<file path="src/rtl/gshare_predictor_if.sv">
// Fetch/resolve port bundle for the gshare predictor: prediction request and
// response, plus the single-branch training/recovery feedback channel.
interface gshare_predictor_if #(
  parameter int HIST_LEN = 8
);
  logic                pd_valid;
  logic [31:0]         pd_pc;
  logic [31:0]         pd_inst;
  logic                pd_tk;
  logic [31:0]         pd_off;
  logic [HIST_LEN-1:0] pd_hist;

  logic                fb_ena;
  logic                fb_tk;
  logic                fb_mis;
  logic [31:0]         fb_pc;
  logic [HIST_LEN-1:0] fb_hist;

  modport master (
    output pd_valid, pd_pc, pd_inst,
    output fb_ena, fb_tk, fb_mis, fb_pc, fb_hist,
    input  pd_tk, pd_off, pd_hist
  );

  modport slave (
    input  pd_valid, pd_pc, pd_inst,
    input  fb_ena, fb_tk, fb_mis, fb_pc, fb_hist,
    output pd_tk, pd_off, pd_hist
  );
endinterface

</file>
<file path="src/rtl/gshare_predictor.sv">
// Gshare direction predictor: PC xor speculative GHR indexes a table of
// saturating counters; prediction is combinational, training/recovery on clk.
module gshare_predictor #(
  parameter int CNT_BIT  = 2,
  parameter int IDX_BIT  = 8,
  parameter int HIST_LEN = 8
) (
  input  logic                 clk,
  input  logic                 rst,
  gshare_predictor_if.slave    bus
);

  localparam int TBL_SIZE = 1 << IDX_BIT;
  localparam logic [6:0] OP_BRANCH = 7'h63;
  localparam logic [6:0] OP_JAL    = 7'h6f;
  localparam logic [CNT_BIT-1:0] CNT_MAX  = '1;
  localparam logic [CNT_BIT-1:0] CNT_INIT = CNT_MAX >> 1;

  function automatic logic [IDX_BIT-1:0] hash_idx(
    input logic [31:0]         pc,
    input logic [HIST_LEN-1:0] hist
  );
    logic [IDX_BIT-1:0] ext;
    ext = '0;
    ext[HIST_LEN-1:0] = hist;
    return pc[IDX_BIT+1:2] ^ ext;
  endfunction

  // Written as a shift so that HIST_LEN=1 degenerates to loading the bit.
  function automatic logic [HIST_LEN-1:0] hist_push(
    input logic [HIST_LEN-1:0] hist,
    input logic                bit_in
  );
    logic [HIST_LEN-1:0] res;
    res    = hist << 1;
    res[0] = bit_in;
    return res;
  endfunction

  function automatic logic [CNT_BIT-1:0] cnt_sat_step(
    input logic [CNT_BIT-1:0] cnt,
    input logic               up
  );
    if (up)
      return (cnt == CNT_MAX) ? cnt : cnt + 1'b1;
    else
      return (cnt == '0) ? cnt : cnt - 1'b1;
  endfunction

  logic [CNT_BIT-1:0]  r_cnt [TBL_SIZE];
  logic [HIST_LEN-1:0] r_ghr;

  logic                w_is_br;
  logic                w_is_jal;
  logic [IDX_BIT-1:0]  w_pd_idx;
  logic [IDX_BIT-1:0]  w_fb_idx;
  logic [31:0]         w_imm_b;
  logic [31:0]         w_imm_j;
  logic                w_tk;
  logic                w_recover;
  logic                w_unused;

  assign w_is_br   = (bus.pd_inst[6:0] == OP_BRANCH);
  assign w_is_jal  = (bus.pd_inst[6:0] == OP_JAL);
  assign w_pd_idx  = hash_idx(bus.pd_pc, r_ghr);
  assign w_fb_idx  = hash_idx(bus.fb_pc, bus.fb_hist);
  assign w_recover = bus.fb_ena & bus.fb_mis;

  assign w_imm_b = {{19{bus.pd_inst[31]}}, bus.pd_inst[31], bus.pd_inst[7],
                    bus.pd_inst[30:25], bus.pd_inst[11:8], 1'b0};
  assign w_imm_j = {{11{bus.pd_inst[31]}}, bus.pd_inst[31], bus.pd_inst[19:12],
                    bus.pd_inst[20], bus.pd_inst[30:21], 1'b0};

  // Counter read is the pre-update value when training hits the same entry.
  always_comb begin
    w_tk       = 1'b0;
    bus.pd_off = 32'd4;
    if (w_is_br) begin
      w_tk       = r_cnt[w_pd_idx][CNT_BIT-1];
      bus.pd_off = w_imm_b;
    end else if (w_is_jal) begin
      w_tk       = 1'b1;
      bus.pd_off = w_imm_j;
    end
  end

  assign bus.pd_tk   = w_tk;
  assign bus.pd_hist = r_ghr;

  // A mispredict flushes the younger fetch, so its speculative shift is dropped.
  always_ff @(posedge clk or negedge rst) begin
    if (!rst) begin
      r_ghr <= '0;
    end else if (w_recover) begin
      r_ghr <= hist_push(bus.fb_hist, bus.fb_tk);
    end else if (bus.pd_valid && w_is_br) begin
      r_ghr <= hist_push(r_ghr, w_tk);
    end
  end

  always_ff @(posedge clk or negedge rst) begin
    if (!rst) begin
      for (int i = 0; i < TBL_SIZE; i++) begin
        r_cnt[i] <= CNT_INIT;
      end
    end else if (bus.fb_ena) begin
      r_cnt[w_fb_idx] <= cnt_sat_step(r_cnt[w_fb_idx], bus.fb_tk);
    end
  end

  // PC bits outside the hash window do not affect the prediction.
  assign w_unused = ^{bus.pd_pc[1:0], bus.pd_pc[31:IDX_BIT+2],
                      bus.fb_pc[1:0], bus.fb_pc[31:IDX_BIT+2]};

endmodule

</file>
<file path="src/flat_wrapper.sv">
// flat-port wrapper written by rule: the top's interface ports become plain ports
module gshare_predictor_flat 
#(
  parameter int CNT_BIT  = 2,
  parameter int IDX_BIT  = 8,
  parameter int HIST_LEN = 8
)
  (clk, rst, bus_pd_valid, bus_pd_pc, bus_pd_inst, bus_fb_ena, bus_fb_tk, bus_fb_mis, bus_fb_pc, bus_fb_hist, bus_pd_tk, bus_pd_off, bus_pd_hist);
  gshare_predictor_if #(.HIST_LEN(HIST_LEN)) bus_i ();
  input  logic clk;
  input  logic rst;
  input wire logic [$bits(bus_i.pd_valid)-1:0] bus_pd_valid;
  input wire logic [$bits(bus_i.pd_pc)-1:0] bus_pd_pc;
  input wire logic [$bits(bus_i.pd_inst)-1:0] bus_pd_inst;
  input wire logic [$bits(bus_i.fb_ena)-1:0] bus_fb_ena;
  input wire logic [$bits(bus_i.fb_tk)-1:0] bus_fb_tk;
  input wire logic [$bits(bus_i.fb_mis)-1:0] bus_fb_mis;
  input wire logic [$bits(bus_i.fb_pc)-1:0] bus_fb_pc;
  input wire logic [$bits(bus_i.fb_hist)-1:0] bus_fb_hist;
  output wire logic [$bits(bus_i.pd_tk)-1:0] bus_pd_tk;
  output wire logic [$bits(bus_i.pd_off)-1:0] bus_pd_off;
  output wire logic [$bits(bus_i.pd_hist)-1:0] bus_pd_hist;
  assign bus_i.pd_valid = bus_pd_valid;
  assign bus_i.pd_pc = bus_pd_pc;
  assign bus_i.pd_inst = bus_pd_inst;
  assign bus_i.fb_ena = bus_fb_ena;
  assign bus_i.fb_tk = bus_fb_tk;
  assign bus_i.fb_mis = bus_fb_mis;
  assign bus_i.fb_pc = bus_fb_pc;
  assign bus_i.fb_hist = bus_fb_hist;
  assign bus_pd_tk = bus_i.pd_tk;
  assign bus_pd_off = bus_i.pd_off;
  assign bus_pd_hist = bus_i.pd_hist;
  gshare_predictor #(.CNT_BIT(CNT_BIT), .IDX_BIT(IDX_BIT), .HIST_LEN(HIST_LEN)) u_core (.clk(clk), .rst(rst), .bus(bus_i));
endmodule
</file>
<file path="config.mk">
export PLATFORM = asap7
export DESIGN_NAME = gshare_predictor_flat
export DESIGN_NICKNAME = d
export VERILOG_FILES = /design/src/rtl/gshare_predictor_if.sv /design/src/rtl/gshare_predictor.sv /design/src/flat_wrapper.sv
export SDC_FILE = /design/constraint.sdc
export NUM_CORES = 1
export LEC_CHECK = 0
export BUFFER_PORTS_ARGS = -buffer_cell BUFx3_ASAP7_75t_R
export CORE_MARGIN = 1
export CORE_UTILIZATION = 55
export CORNER = BC
export DETAILED_ROUTE_END_ITERATION = 8
export PLACE_DENSITY = 0.82
export SLEW_MARGIN = 5
export SYNTH_ARGS = -nofsm -noshare
export SYNTH_HDL_FRONTEND = slang
export SYNTH_SLANG_ARGS = --single-unit
</file>
<file path="constraint.sdc">
# times in ps, capacitances in fF
create_clock -name clk -period 1130 [get_ports clk]
set_clock_uncertainty 20 [all_clocks]
set_input_delay 226 -clock clk [delete_from_list [all_inputs] [get_ports clk]]
set_output_delay 226 -clock clk [all_outputs]
set_load 2 [all_outputs]
</file>
After elaboration in Yosys (flattened, before gate mapping)
Cells that the tools add are included.
Operators by class
  add/subtract/negate cells: 2
  bitwise operators: 5
  order comparisons: 3
  eq/ne operators: 3
  multiplexer cells: 19
  reductions and logical operators: 4
Operators with widths (count)
  bitwise mux 512 bit: 1
  2-to-1 mux 32 bit: 2
  binary-select mux 2 bit (select 8 bit): 2
  greater-or-equal comparator 9 bit, second input constant: 2
  2-to-1 mux 2 bit: 9
  NOT 8 -> 9 bit: 2
  demux 2 bit (select 8 bit): 1
  2-to-1 mux 8 bit: 2
  XOR 8 bit: 2
  equality test 7 bit, second input constant: 2
  < comparator 9 x 1 -> 1 bit, second input constant: 1
  adder 2 x 1 -> 2 bit, second input constant: 1
  equality test 2 bit, second input constant: 1
  logical AND 1 bit: 2
  zero test 2 bit: 1
  2-to-1 mux 1 bit: 2
  nonzero test 2 bit: 1
  subtractor 2 x 1 -> 2 bit, second input constant: 1
  bitwise AND 1 bit: 1
Storage, ports and cells
  register bits: 520
  bits of input ports: 110
  output and inout port bits: 41
  word-level logic and storage cells: 293

Longest topological paths before layout
Gate-level depths: netlist (run 1).
  depth after elaboration: 10
  gate-level depth with buffers: 14
  mapped depth without buffers: 10

Worst setup path after synthesis (run 1)
No wires, ideal clock.
  path kind: input -> output
  from: input bus_pd_pc[2]
  to: output bus_pd_tk
  arrival: 454.8 ps
  path buffers: 3
  data required time: 884.0 ps
  stages: 11
  path slack: 429.2 ps
  cell sequence: XNOR2x2 > BUFx2 > BUFx2 > BUFx2 > AO21x1 > OA211x2 > AO21x1 > OA211x2 > OR4x1 > AOI22x1 > AND3x1
Between the ends
  word-level cells in the longest chain between the ends: 6
RTL lines
  start, declared: line flat_wrapper.sv:13  | input wire logic [$bits(bus_i.pd_pc)-1:0] bus_pd_pc;
  XOR 8 bit: line gshare_predictor.sv:26  | return pc[IDX_BIT+1:2] ^ ext;
  NOT 8 -> 9 bit (not written as such): line gshare_predictor.sv:79  | w_tk = r_cnt[w_pd_idx][CNT_BIT-1];
  binary-select mux 2 bit (select 8 bit): line gshare_predictor.sv:79
  2-to-1 mux 2 bit (not written as such) (2 in series): line gshare_predictor.sv:79
  2-to-1 mux 1 bit: line gshare_predictor.sv:78  | if (w_is_br) begin
  end, declared: line flat_wrapper.sv:20  | output wire logic [$bits(bus_i.pd_tk)-1:0] bus_pd_tk;
No other way between the ends. The select of a mux whose other input is x is not followed.

Final worst setup path (run 1)
Same ends and word-level chain as after synthesis.

==> results.md, run 1 <==
* Flop2flop setup slack at 651 ps
* Max Cap Violations at 0
* Post-CTS sizing at 0
* Synth area leaders: DFFASRHQNx1 (42%), NAND2x1 (15%), OA21x2 (12%)
* Post-synth top cells: NAND2x1 (803), OA21x2 (551), DFFASRHQNx1 (520), AND2x2 (433), AO21x1 (275)
* Final hold violations at 0
* Synth Warn # at 1
* Post-synth ARST share at 100%
* Synth top area share at between 40% and 50%
* Area leader, netlist: DFFASRHQNx1
* H-tree depth at 1
* Reg2Reg Depth at 11
* Clk buf depth at 3
* CP Capture Type: output pin
* Share of cells above drive strength 1 at 33.9%
* M3 Routed Length at 6010 um
* Worst Path Max Fanout at 61
* Clock Latency Late Sink at 82 ps
* Worst reg2reg startpoint: u_core.bus.pd_hist[0]$_DFFE_PN0P_
* Nets@finish at 3965
* Slew margin rel. at -1.85%
* Sequential area share after synthesis at 41.8%
* Syn_area_per_cell at 0.137 sq um
* Hold-fix buffers, CTS at 0
* Count leader, synth: NAND2x1
* Fmax at 1.15 GHz
* Post-Syn Instances at 3448
* DIE AREA at slightly below 1000 sq um
* CP Data Required Time at 884 ps
* Synth cell types at 35
* Mapped Area at approximately 470 sq um
* FILL cells at 4391
* Crit Path Class: input port to output pin
* RSZ-0062 raised after global routing: no
* Die width at 31.3 um
* Violated checks: slew limit
* Total GRT Usage at 14.7%
* # diodes at 0
* Clk root buf: BUFx8
* Worst vdd ir at 2.38 mV
* Remaining DRCs at 0
* Hold path depth at 2
* M4 WL at 2200 um
* Hold path startpoint: u_core.r_cnt[226]$_DFFE_PN1P_
* Status: complete, but fails checks
* Synth Flop Type: DFFASRHQNx1
* DRT Wirelength at 12200 um
* Setup TNS at 0 ps
* Worst-path clk slew at 14 ps
* Via Count at 35200
* Die H at 31.3 um
* Num ports at about 150
* Num rows at 108
* Total gr overflow at 0
* Wl on M2 at ~3800 um
* Total power at 2100 uW
* Area Overhead vs Synth at 6.82%
* Worst Hold Endpoint: u_core.r_cnt[226]$_DFFE_PN1P_
* First-pass GRT wire length at 17800 um
* Crit path DAT at ~620 ps
* Initial core utilization at 55.4%
* Routed Antenna Nets at 0
* DRT iter0 DRCs at 1090
* Postcts setup bufs at 0
* CTS tree: done
* Post-DR vias/cell at 8.50
* PwrDens at between 4000 and 5000 nW/um^2
* Pre-antenna DRT Iters at 5
* Final period util at 77.0%
* RR Endpoint: u_core.bus.pd_hist[0]$_DFFE_PN0P_
* Final min period at 871 ps
* CTS Buf Count at 28
* Seq cells post-synth at 520
* Final Setup Violations at 0
* LEAKAGE at 0.318 uW
* WL/cell at between 2 and 3 um
* Final Slew Violations at 14
* Core area at 852 sq um
* Vias in the first global route at just under 30000
* Post-DP HPWL at a little over 7000 um
* CTS Sinks at 520
* Pin count of the biggest net entering global routing at approximately 120
* Startpoint types: input port
* Routability Congestion at between 0.5 and 0.6
* Worst slew pin tran at 326 ps
* Worst hold path class: register to register
* Count of input and output buffers at roughly 100
-- area by class of cell --
cell class              instances  area (sq um)  area share [%]
multi-input cells            2607           250            49.7
flip-flops and latches        520           197            39.1
tie cells                     521          22.8            4.52
repair buffers                127          12.4            2.46
clock buffers                  41          10.8            2.15
well taps                     271          7.90            1.57
inverters                      50          2.19           0.434
clock inverters                 6         0.510           0.101
-- worst max-delay path by stage --
stage	start	end	slack, ps	cells after the start
global route	bus_pd_pc[2]	bus_pd_tk	268	12
finish	bus_pd_pc[2]	bus_pd_tk	259	12
global placement	bus_pd_pc[2]	bus_pd_tk	284	12
detailed placement	bus_pd_pc[2]	bus_pd_tk	282	12
floorplan	bus_pd_pc[2]	bus_pd_tk	429	11
CTS	bus_pd_pc[2]	bus_pd_tk	281	12
-- cells by family (layout without fill, tap and decap cells) --
logic type      Yosys count  in the layout  share of synthesized area (%)
xor+xnor                 28             28                          0.952
fa+ha+maj                 2              2                         0.0556
flops                   520            520                           41.8
simple gates           1486           1486                           27.8
other cells               2            521                         0.0185
compound gates         1091           1091                           24.3
buf+inv                 319            224                           5.18
-- power by group --
group | internal [uW] | total (uW) | switching [uW]
Clock | 274 | 526 | 252
Sequential | 757 | 839 | 82.8
Combinational | 332 | 738 | 405
-- per-layer routing --
layer | part of all wire, % | up-vias | track usage [%]
M2 | 31 | 19600 | 35.4
M4 | 18 | 201 | 4.35
M6 | 0.033 | 0 | 0
M5 | 2.1 | 8 | 1.97
M3 | 49 | 3479 | 30.2
M7 | 0 | - | 0
M1 | - | 12000 | -
-- stage by stage --
stage,instance area [sq um],instances,utilization (%),hold slack [ps],worst slack [ps]
floorplan,495,3967,-,26.4,429
finish,504,4143,59.2,28.0,259
global route,504,4143,59.2,28.8,268
CTS,503,4141,59.1,27.8,281
detailed placement,492,4094,57.8,27.4,282
global placement,492,4094,57.8,27.1,284
-- flip-flops by register name, summed over array words and instances (netlist names) --
name,flops
u_core.bus.pd_hist,8
u_core.r_cnt,512
-- layout by cell type (no fill, tap or decap), types with 5 or more instances in the layout --
cell / instances
NAND2x1: 803
OA21x2: 551
DFFASRHQNx1: 520
TIEHIx1: 520
AND2x2: 433
AO21x1: 275
BUFx3: 112
OR3x1: 107
OA211x2: 66
OAI22x1: 64
OAI21x1: 51
INVx1: 50
OR2x2: 50
AO32x1: 36
OR4x1: 32
BUFx16f: 28
AND3x1: 26
AND4x1: 26
XOR2x2: 15
AO22x1: 15
XNOR2x2: 13
BUFx6f: 12
AOI22x1: 10
AO221x1: 8
AOI211x1: 7
BUFx8: 6
BUFx12: 6
NOR2x1: 5
-- critical path: stages --
cell and delay [ps]:
BUFx3 12, XOR2x2 76, BUFx6f 53, AND2x2 24, OA33x2 27, OA211x2 27
AO221x1 26, OR4x1 33, AO221x1 25, OAI21x1 11, AND3x1 24, BUFx3 17
(Power assumes the default switching activity.)
==> run 2: changes to the inputs <==
--- a/config.mk
+++ b/config.mk
@@ -10,7 +10,7 @@
 export CORE_UTILIZATION = 55
 export CORNER = BC
 export DETAILED_ROUTE_END_ITERATION = 8
-export PLACE_DENSITY = 0.82
+export PLACE_DENSITY = 0.85
 export SLEW_MARGIN = 5
 export SYNTH_ARGS = -nofsm -noshare
 export SYNTH_HDL_FRONTEND = slang
==> constraint.sdc (replaced) <==
# times in ps, capacitances in fF
create_clock -name clk -period 720 [get_ports clk]
set_clock_uncertainty 20 [all_clocks]
set_input_delay 144 -clock clk [delete_from_list [all_inputs] [get_ports clk]]
set_output_delay 144 -clock clk [all_outputs]
set_load 2 [all_outputs]
==> results.md, run 2 (same netlist as run 1, synthesis figures left out) <==
* Total gr overflow at 0 (unchanged)
* CTS tree: done
* PwrDens at 6530 nW/um^2 (+56%)
* Vias in the first global route at 30400 (+2.4%)
* Post-CTS sizing at 0 (unchanged)
* Reg area at 197 sq um (unchanged)
* Fmax at 1.59 GHz
* DIE AREA at 979 sq um (unchanged)
* Routed Antenna Nets at 0 (unchanged)
* Final hold violations at 0 (unchanged)
* Status: finished, final reports clean
* Clock Latency Late Sink at 83 ps (about the same)
* Highest-count cells in the layout ignoring fill and taps: NAND2x1 (803), OA21x2 (551), DFFASRHQNx1 (520), TIEHIx1 (520), AND2x2 (433)
* Post-DP HPWL at 7800 um (+8.1%)
* CTS Sinks at 520 (unchanged)
* Final period util at 87.4%
* CP Capture Type: output pin
* Most common cell on crit path: BUFx3
* Via Count at 35200 (-0.0028%)
* Area Overhead vs Synth at 8.27%
* LEAKAGE at 0.324 uW (+2.0%)
* Max reg flops at 512 (unchanged)
* # diodes at 0 (unchanged)
* Count of input and output buffers at 101 (unchanged)
* CTS Buf Count at 28 (unchanged)
* DRT Wirelength at 12200 um (-0.11%)
* Worst-path clk slew at 14 ps (about the same)
* Post-DR vias/cell at 8.37 (-1.5%)
* Multi-input gate area at 250 sq um (unchanged)
* M3 Use GR at 30.3% (+0.15 points)
* H-tree depth at 1 (unchanged)
* Total GRT Usage at 14.7% (about the same)
* M2 usage at 34.1% (-1.2 points)
* GR peak layer: M2
* Die H at 31.3 um (unchanged)
* Max Cap Violations at 0 (unchanged)
* Nets@finish at 4024 (+1.5%)
* Worst path bufs/invs at 3 (unchanged)
* Num ports at 151 (unchanged)
* Initial core utilization at 55.4% (unchanged)
* Startpoint types: input port
* Clk root buf: BUFx8
* Clk buf depth at 3 (unchanged)
* CP Cell Sequence: BUFx3 > XNOR2x2 > BUFx3 > AND2x2 > OR3x1 > OA211x2 > AO21x1 > OA211x2 > OR4x1 > AOI22x1 > AND3x1 > BUFx3
* GR Layer Usage M4 at 4.85% (+0.51 points)
* Commonest non-fill, non-tap cell in the layout: NAND2x1
* Worst Path Max Fanout at 31 (-49%)
* FILL cells at 4296 (-2.2%)
* WL/cell at 2.91 um (-1.6%)
* Postcts setup bufs at 0 (unchanged)
* Largest reg by FF count: u_core.r_cnt
* Worst vdd ir at 3.37 mV (+42%)
* Setup TNS at 0 ps (unchanged)
* Share of cells above drive strength 1 at 35.0% (+1.1 points)
* Core area at 852 sq um (unchanged)
* Worst slew pin tran at 256 ps (-69.4 ps)
* Num rows at 108 (unchanged)
* CP top delay family: simple AND/OR/NAND/NOR gates
* Crit Path Class: input port to output pin
* CP Data Required Time at 556 ps (-328 ps)
* Cell count after placement at 4154 (+1.5%)
* Post-Layout Cell Count at 4207 (+1.5%)
* Slew margin rel. at 19.8% (+22 points)
* Pre-antenna DRT Iters at 4 (-1)
* Crit path DAT at 466 ps (-159 ps)
* Routability Congestion at 0.622 (+4.3%)
* Remaining DRCs at 0 (unchanged)
* DRT iter0 DRCs at 896 (-18%)
* RSZ-0062 raised after global routing: no
* Pin count of the biggest net entering global routing at 144 (+19%)
* Final min period at 630 ps
* Worst hold path class: register to register
* Largest stage delay, worst path at 52 ps (-25 ps)
* Final Slew Violations at 0 (-14)
* Critical-path top delay cell: XNOR2x2
* Final Setup Violations at 0 (unchanged)
* Hold-fix buffers, CTS at 0 (unchanged)
* Die width at 31.3 um (unchanged)
* First-pass GRT wire length at 17900 um (+0.42%)
-- run 2: cell types whose count changed in the layout (fill, tap and decap cells not counted), moves of 3 or more --
cell and delta:
BUFx3 +43, BUFx6f +16, INVx4 +3, BUFx8 +3
-- run 2: worst register-to-register path, stage by stage, from the launching register on --
cell,delay [ps]
DFFASRHQNx1,51
NAND2x1,8
OA211x2,26
AO21x1,15
AO22x1,20
AO221x1,27
AO222x2,33
OR5x1,40
MAJx3,56
BUFx3,85
OA21x2,33
-- run 2: stage by stage --
stage | hold WS, ps | setup slack [ps] | util, % | area (sq um) | power (uW)
after floorplan | 26.4 | 183 | - | 495 | 2350
after global placement | 27.1 | 96.2 | 58.5 | 499 | 2480
after detailed placement | 27.5 | 95.7 | 58.5 | 499 | 2490
after CTS | 27.9 | 95.5 | 59.9 | 511 | 3310
after global routing | 29.0 | 88.5 | 60.0 | 511 | 3400
final | 27.8 | 90.4 | 60.0 | 511 | 3340
-- run 2: layout make-up --
class	count	area share (%)
clock buffers	43	2.18
clock inverters	9	0.168
inverters	50	0.428
multi-input cells	2607	49.0
flip-flops and latches	520	38.6
well taps	271	1.55
tie cells	521	4.46
repair buffers	186	3.65
-- run 2: worst paths after layout --
| kind | from | to | slack, ps | cells past startpoint |
|---|---|---|---|---|
| worst max-delay path | bus_pd_pc[2] | bus_pd_tk | 90 | 12 |
| worst min-delay path | u_core.r_cnt[342]$_DFFE_PN1P_ | u_core.r_cnt[342]$_DFFE_PN1P_ | 28 | 2 |
| worst max register to register | u_core.r_cnt[1]$_DFFE_PN0P_ | u_core.r_cnt[37]$_DFFE_PN0P_ | 296 | 10 |
| worst min register to register | u_core.r_cnt[342]$_DFFE_PN1P_ | u_core.r_cnt[342]$_DFFE_PN1P_ | 28 | 2 |
| max in group asynchronous | rst | u_core.r_cnt[304]$_DFFE_PN1P_ | 434 | 3 |
| min in group asynchronous | rst | u_core.r_cnt[355]$_DFFE_PN0P_ | 47 | 1 |
-- run 2: metal layers --
| metal | wire [um] | up-vias |
|---|---|---|
| M7 | 0 | - |
| M6 | 5 | 0 |
| M5 | 356 | 14 |
| M4 | 2290 | 272 |
| M3 | 6030 | 3465 |
| M2 | 3550 | 19400 |
| M1 | - | 12100 |
-- run 2: power by group --
| part | leakage, uW | internal, uW | switching [uW] | total, uW |
|---|---|---|---|---|
| combinational | 0.246 | 534 | 636 | 1170 |
| sequential | 0.0665 | 1190 | 131 | 1320 |
| clock | 0.0116 | 443 | 404 | 847 |
| total | 0.324 | 2160 | 1170 | 3340 |
==> run 3: changes to the inputs <==
--- a/config.mk
+++ b/config.mk
@@ -11,6 +11,7 @@
 export CORNER = BC
 export DETAILED_ROUTE_END_ITERATION = 8
 export PLACE_DENSITY = 0.85
+export REMOVE_ABC_BUFFERS = 1
 export SLEW_MARGIN = 5
 export SYNTH_ARGS = -nofsm -noshare
 export SYNTH_HDL_FRONTEND = slang
==> results.md, run 3 (same netlist as run 1, synthesis figures left out) <==
* Max Cap Violations at 0 (unchanged)
* Total power at 3350 uW (+0.30%)
* Post-DP HPWL at 7580 um (-2.9%)
* Vias in the first global route at 31000 (+2.0%)
* M3 Routed Length at 6010 um (-0.36%)
* CTS Buf Count at 28 (unchanged)
* Highest-count cells in the layout ignoring fill and taps: NAND2x1 (803), OA21x2 (551), DFFASRHQNx1 (520), TIEHIx1 (520), AND2x2 (433)
* Die H at 31.3 um (unchanged)
* Commonest non-fill, non-tap cell in the layout: NAND2x1
* Initial core utilization at 55.4% (unchanged)
* Max reg flops at 512 (unchanged)
* Total GRT Usage at 14.7% (+0.051 points)
* Status: complete, but fails checks
* CP Data Required Time at 556 ps (about the same)
* Share of cells above drive strength 1 at 34.5% (-0.42 points)
* Die width at 31.3 um (unchanged)
* Remaining DRCs at 0 (unchanged)
* Largest reg by FF count: u_core.r_cnt
* Worst hold path class: register to register
* PwrDens at 6570 nW/um^2 (+0.65%)
* DRT Wirelength at 12200 um (about the same)
* Final Setup Violations at 0 (unchanged)
* CP Capture Type: output pin
* Final Slew Violations at 35 (+35)
* Cell count after placement at 4130 (-0.58%)
* Pin count of the biggest net entering global routing at 98 (-32%)
* Post-Layout Cell Count at 4182 (-0.59%)
* Post-CTS sizing at 0 (unchanged)
* Routability Congestion at 0.604 (-2.8%)
* Postcts setup bufs at 0 (unchanged)
* Hold Slack at 27.8 ps (-0.000200 ps)
* Startpoint types: input port
* Area Overhead vs Synth at 7.89%
* Slew margin rel. at -11.4% (-31 points)
* Crit path DAT at 472 ps (+6 ps)
* Worst slew pin tran at 357 ps (+100 ps)
* Worst vdd ir at 3.91 mV (+16%)
* DRT iter0 DRCs at 901 (+0.56%)
* Crit Path Class: input port to output pin
* Placed Area at 497 sq um (-0.41%)
* LEAKAGE at 0.323 uW (-0.47%)
* Total gr overflow at 0 (unchanged)
* Final min period at 636 ps (+6.38 ps)
* Fmax at 1.57 GHz (-1.0%)
* DIE AREA at 979 sq um (unchanged)
* Violated checks: slew limit
* # diodes at 0 (unchanged)
* Hold-fix buffers, CTS at 0 (unchanged)
* M4 WL at 2370 um (+3.5%)
* Via Count at 35200 (-0.0028%)
* Clk root buf: BUFx8
* Count of input and output buffers at 101 (unchanged)
* Clk buf depth at 3 (unchanged)
* Final period util at 88.3% (+0.89 points)
* CTS tree: done
* Core area at 852 sq um (unchanged)
* Routed Antenna Nets at 0 (unchanged)
* Worst Path Max Fanout at 12 (-61%)
* FILL cells at 4453 (+3.7%)
* Num rows at 108 (unchanged)
* Num ports at 151 (unchanged)
* Wl on M2 at 3560 um (+0.31%)
* WL/cell at 2.92 um (+0.54%)
* Design Area, Final at 509 sq um (-0.35%)
* Pre-antenna DRT Iters at 6 (+2)
* H-tree depth at 1 (unchanged)
* Setup TNS at 0 ps (unchanged)
* Nets@finish at 3999 (-0.62%)
* Worst-path clk slew at 14 ps (about the same)
* Clock Latency Late Sink at 81 ps (about the same)
* RSZ-0062 raised after global routing: no
* First-pass GRT wire length at 18000 um (+0.34%)
* Post-DR vias/cell at 8.42 (+0.59%)
* Final hold violations at 0 (unchanged)
* CTS Sinks at 520 (unchanged)
run 3: layout make-up:
cell class,instances,area [sq um],share of cell area (%)
clock buffers,42,11.5,2.25
clock inverters,10,1.11,0.218
inverters,50,2.19,0.430
multi-input cells,2607,250,49.2
flip-flops and latches,520,197,38.7
well taps,271,7.90,1.55
tie cells,521,22.8,4.48
repair buffers,161,16.3,3.20
run 3: through the flow:
stage                     worst slack (ps)  util (%)
final                                 84.0      59.8
after global routing                  87.8      59.8
after CTS                             97.8      59.8
after detailed placement              98.3      58.3
after global placement                98.7      58.3
after floorplan                       -125         -
run 3: report_power, final:
group / internal [uW] / switching (uW) / total, uW
logic: 524 / 635 / 1160
registers: 1190 / 131 / 1320
clock network: 462 / 406 / 867
run 3: path summary, 6_finish.rpt:
check	startpoint	endpoint	slack [ps]	cells after the start
hold reg to reg	u_core.r_cnt[500]$_DFFE_PN1P_	u_core.r_cnt[500]$_DFFE_PN1P_	28	2
hold / removal	u_core.r_cnt[500]$_DFFE_PN1P_	u_core.r_cnt[500]$_DFFE_PN1P_	28	2
setup / recovery	bus_pd_pc[4]	bus_pd_tk	84	11
min in group asynchronous	rst	u_core.r_cnt[391]$_DFFE_PN0P_	53	1
setup reg to reg	u_core.r_cnt[391]$_DFFE_PN0P_	u_core.r_cnt[201]$_DFFE_PN0P_	289	10
max in group asynchronous	rst	u_core.r_cnt[70]$_DFFE_PN1P_	414	2
run 3: worst max-delay path, cell delays in order:
cell	delay (ps)
BUFx3	10
XOR2x2	39
NOR2x1	59
AND2x2	35
OA211x2	30
AO221x1	26
OR4x1	31
AO221x1	24
OAI21x1	10
AND3x1	29
BUFx3	19
run 3: per-layer routing:
| metal | share of wire (%) | track usage, % |
|---|---|---|
| M6 | 0.057 | 0 |
| M7 | 0.025 | 0.0343 |
| M5 | 2.2 | 2.11 |
| M4 | 19 | 4.98 |
| M2 | 29 | 34.7 |
| M3 | 49 | 30.4 |
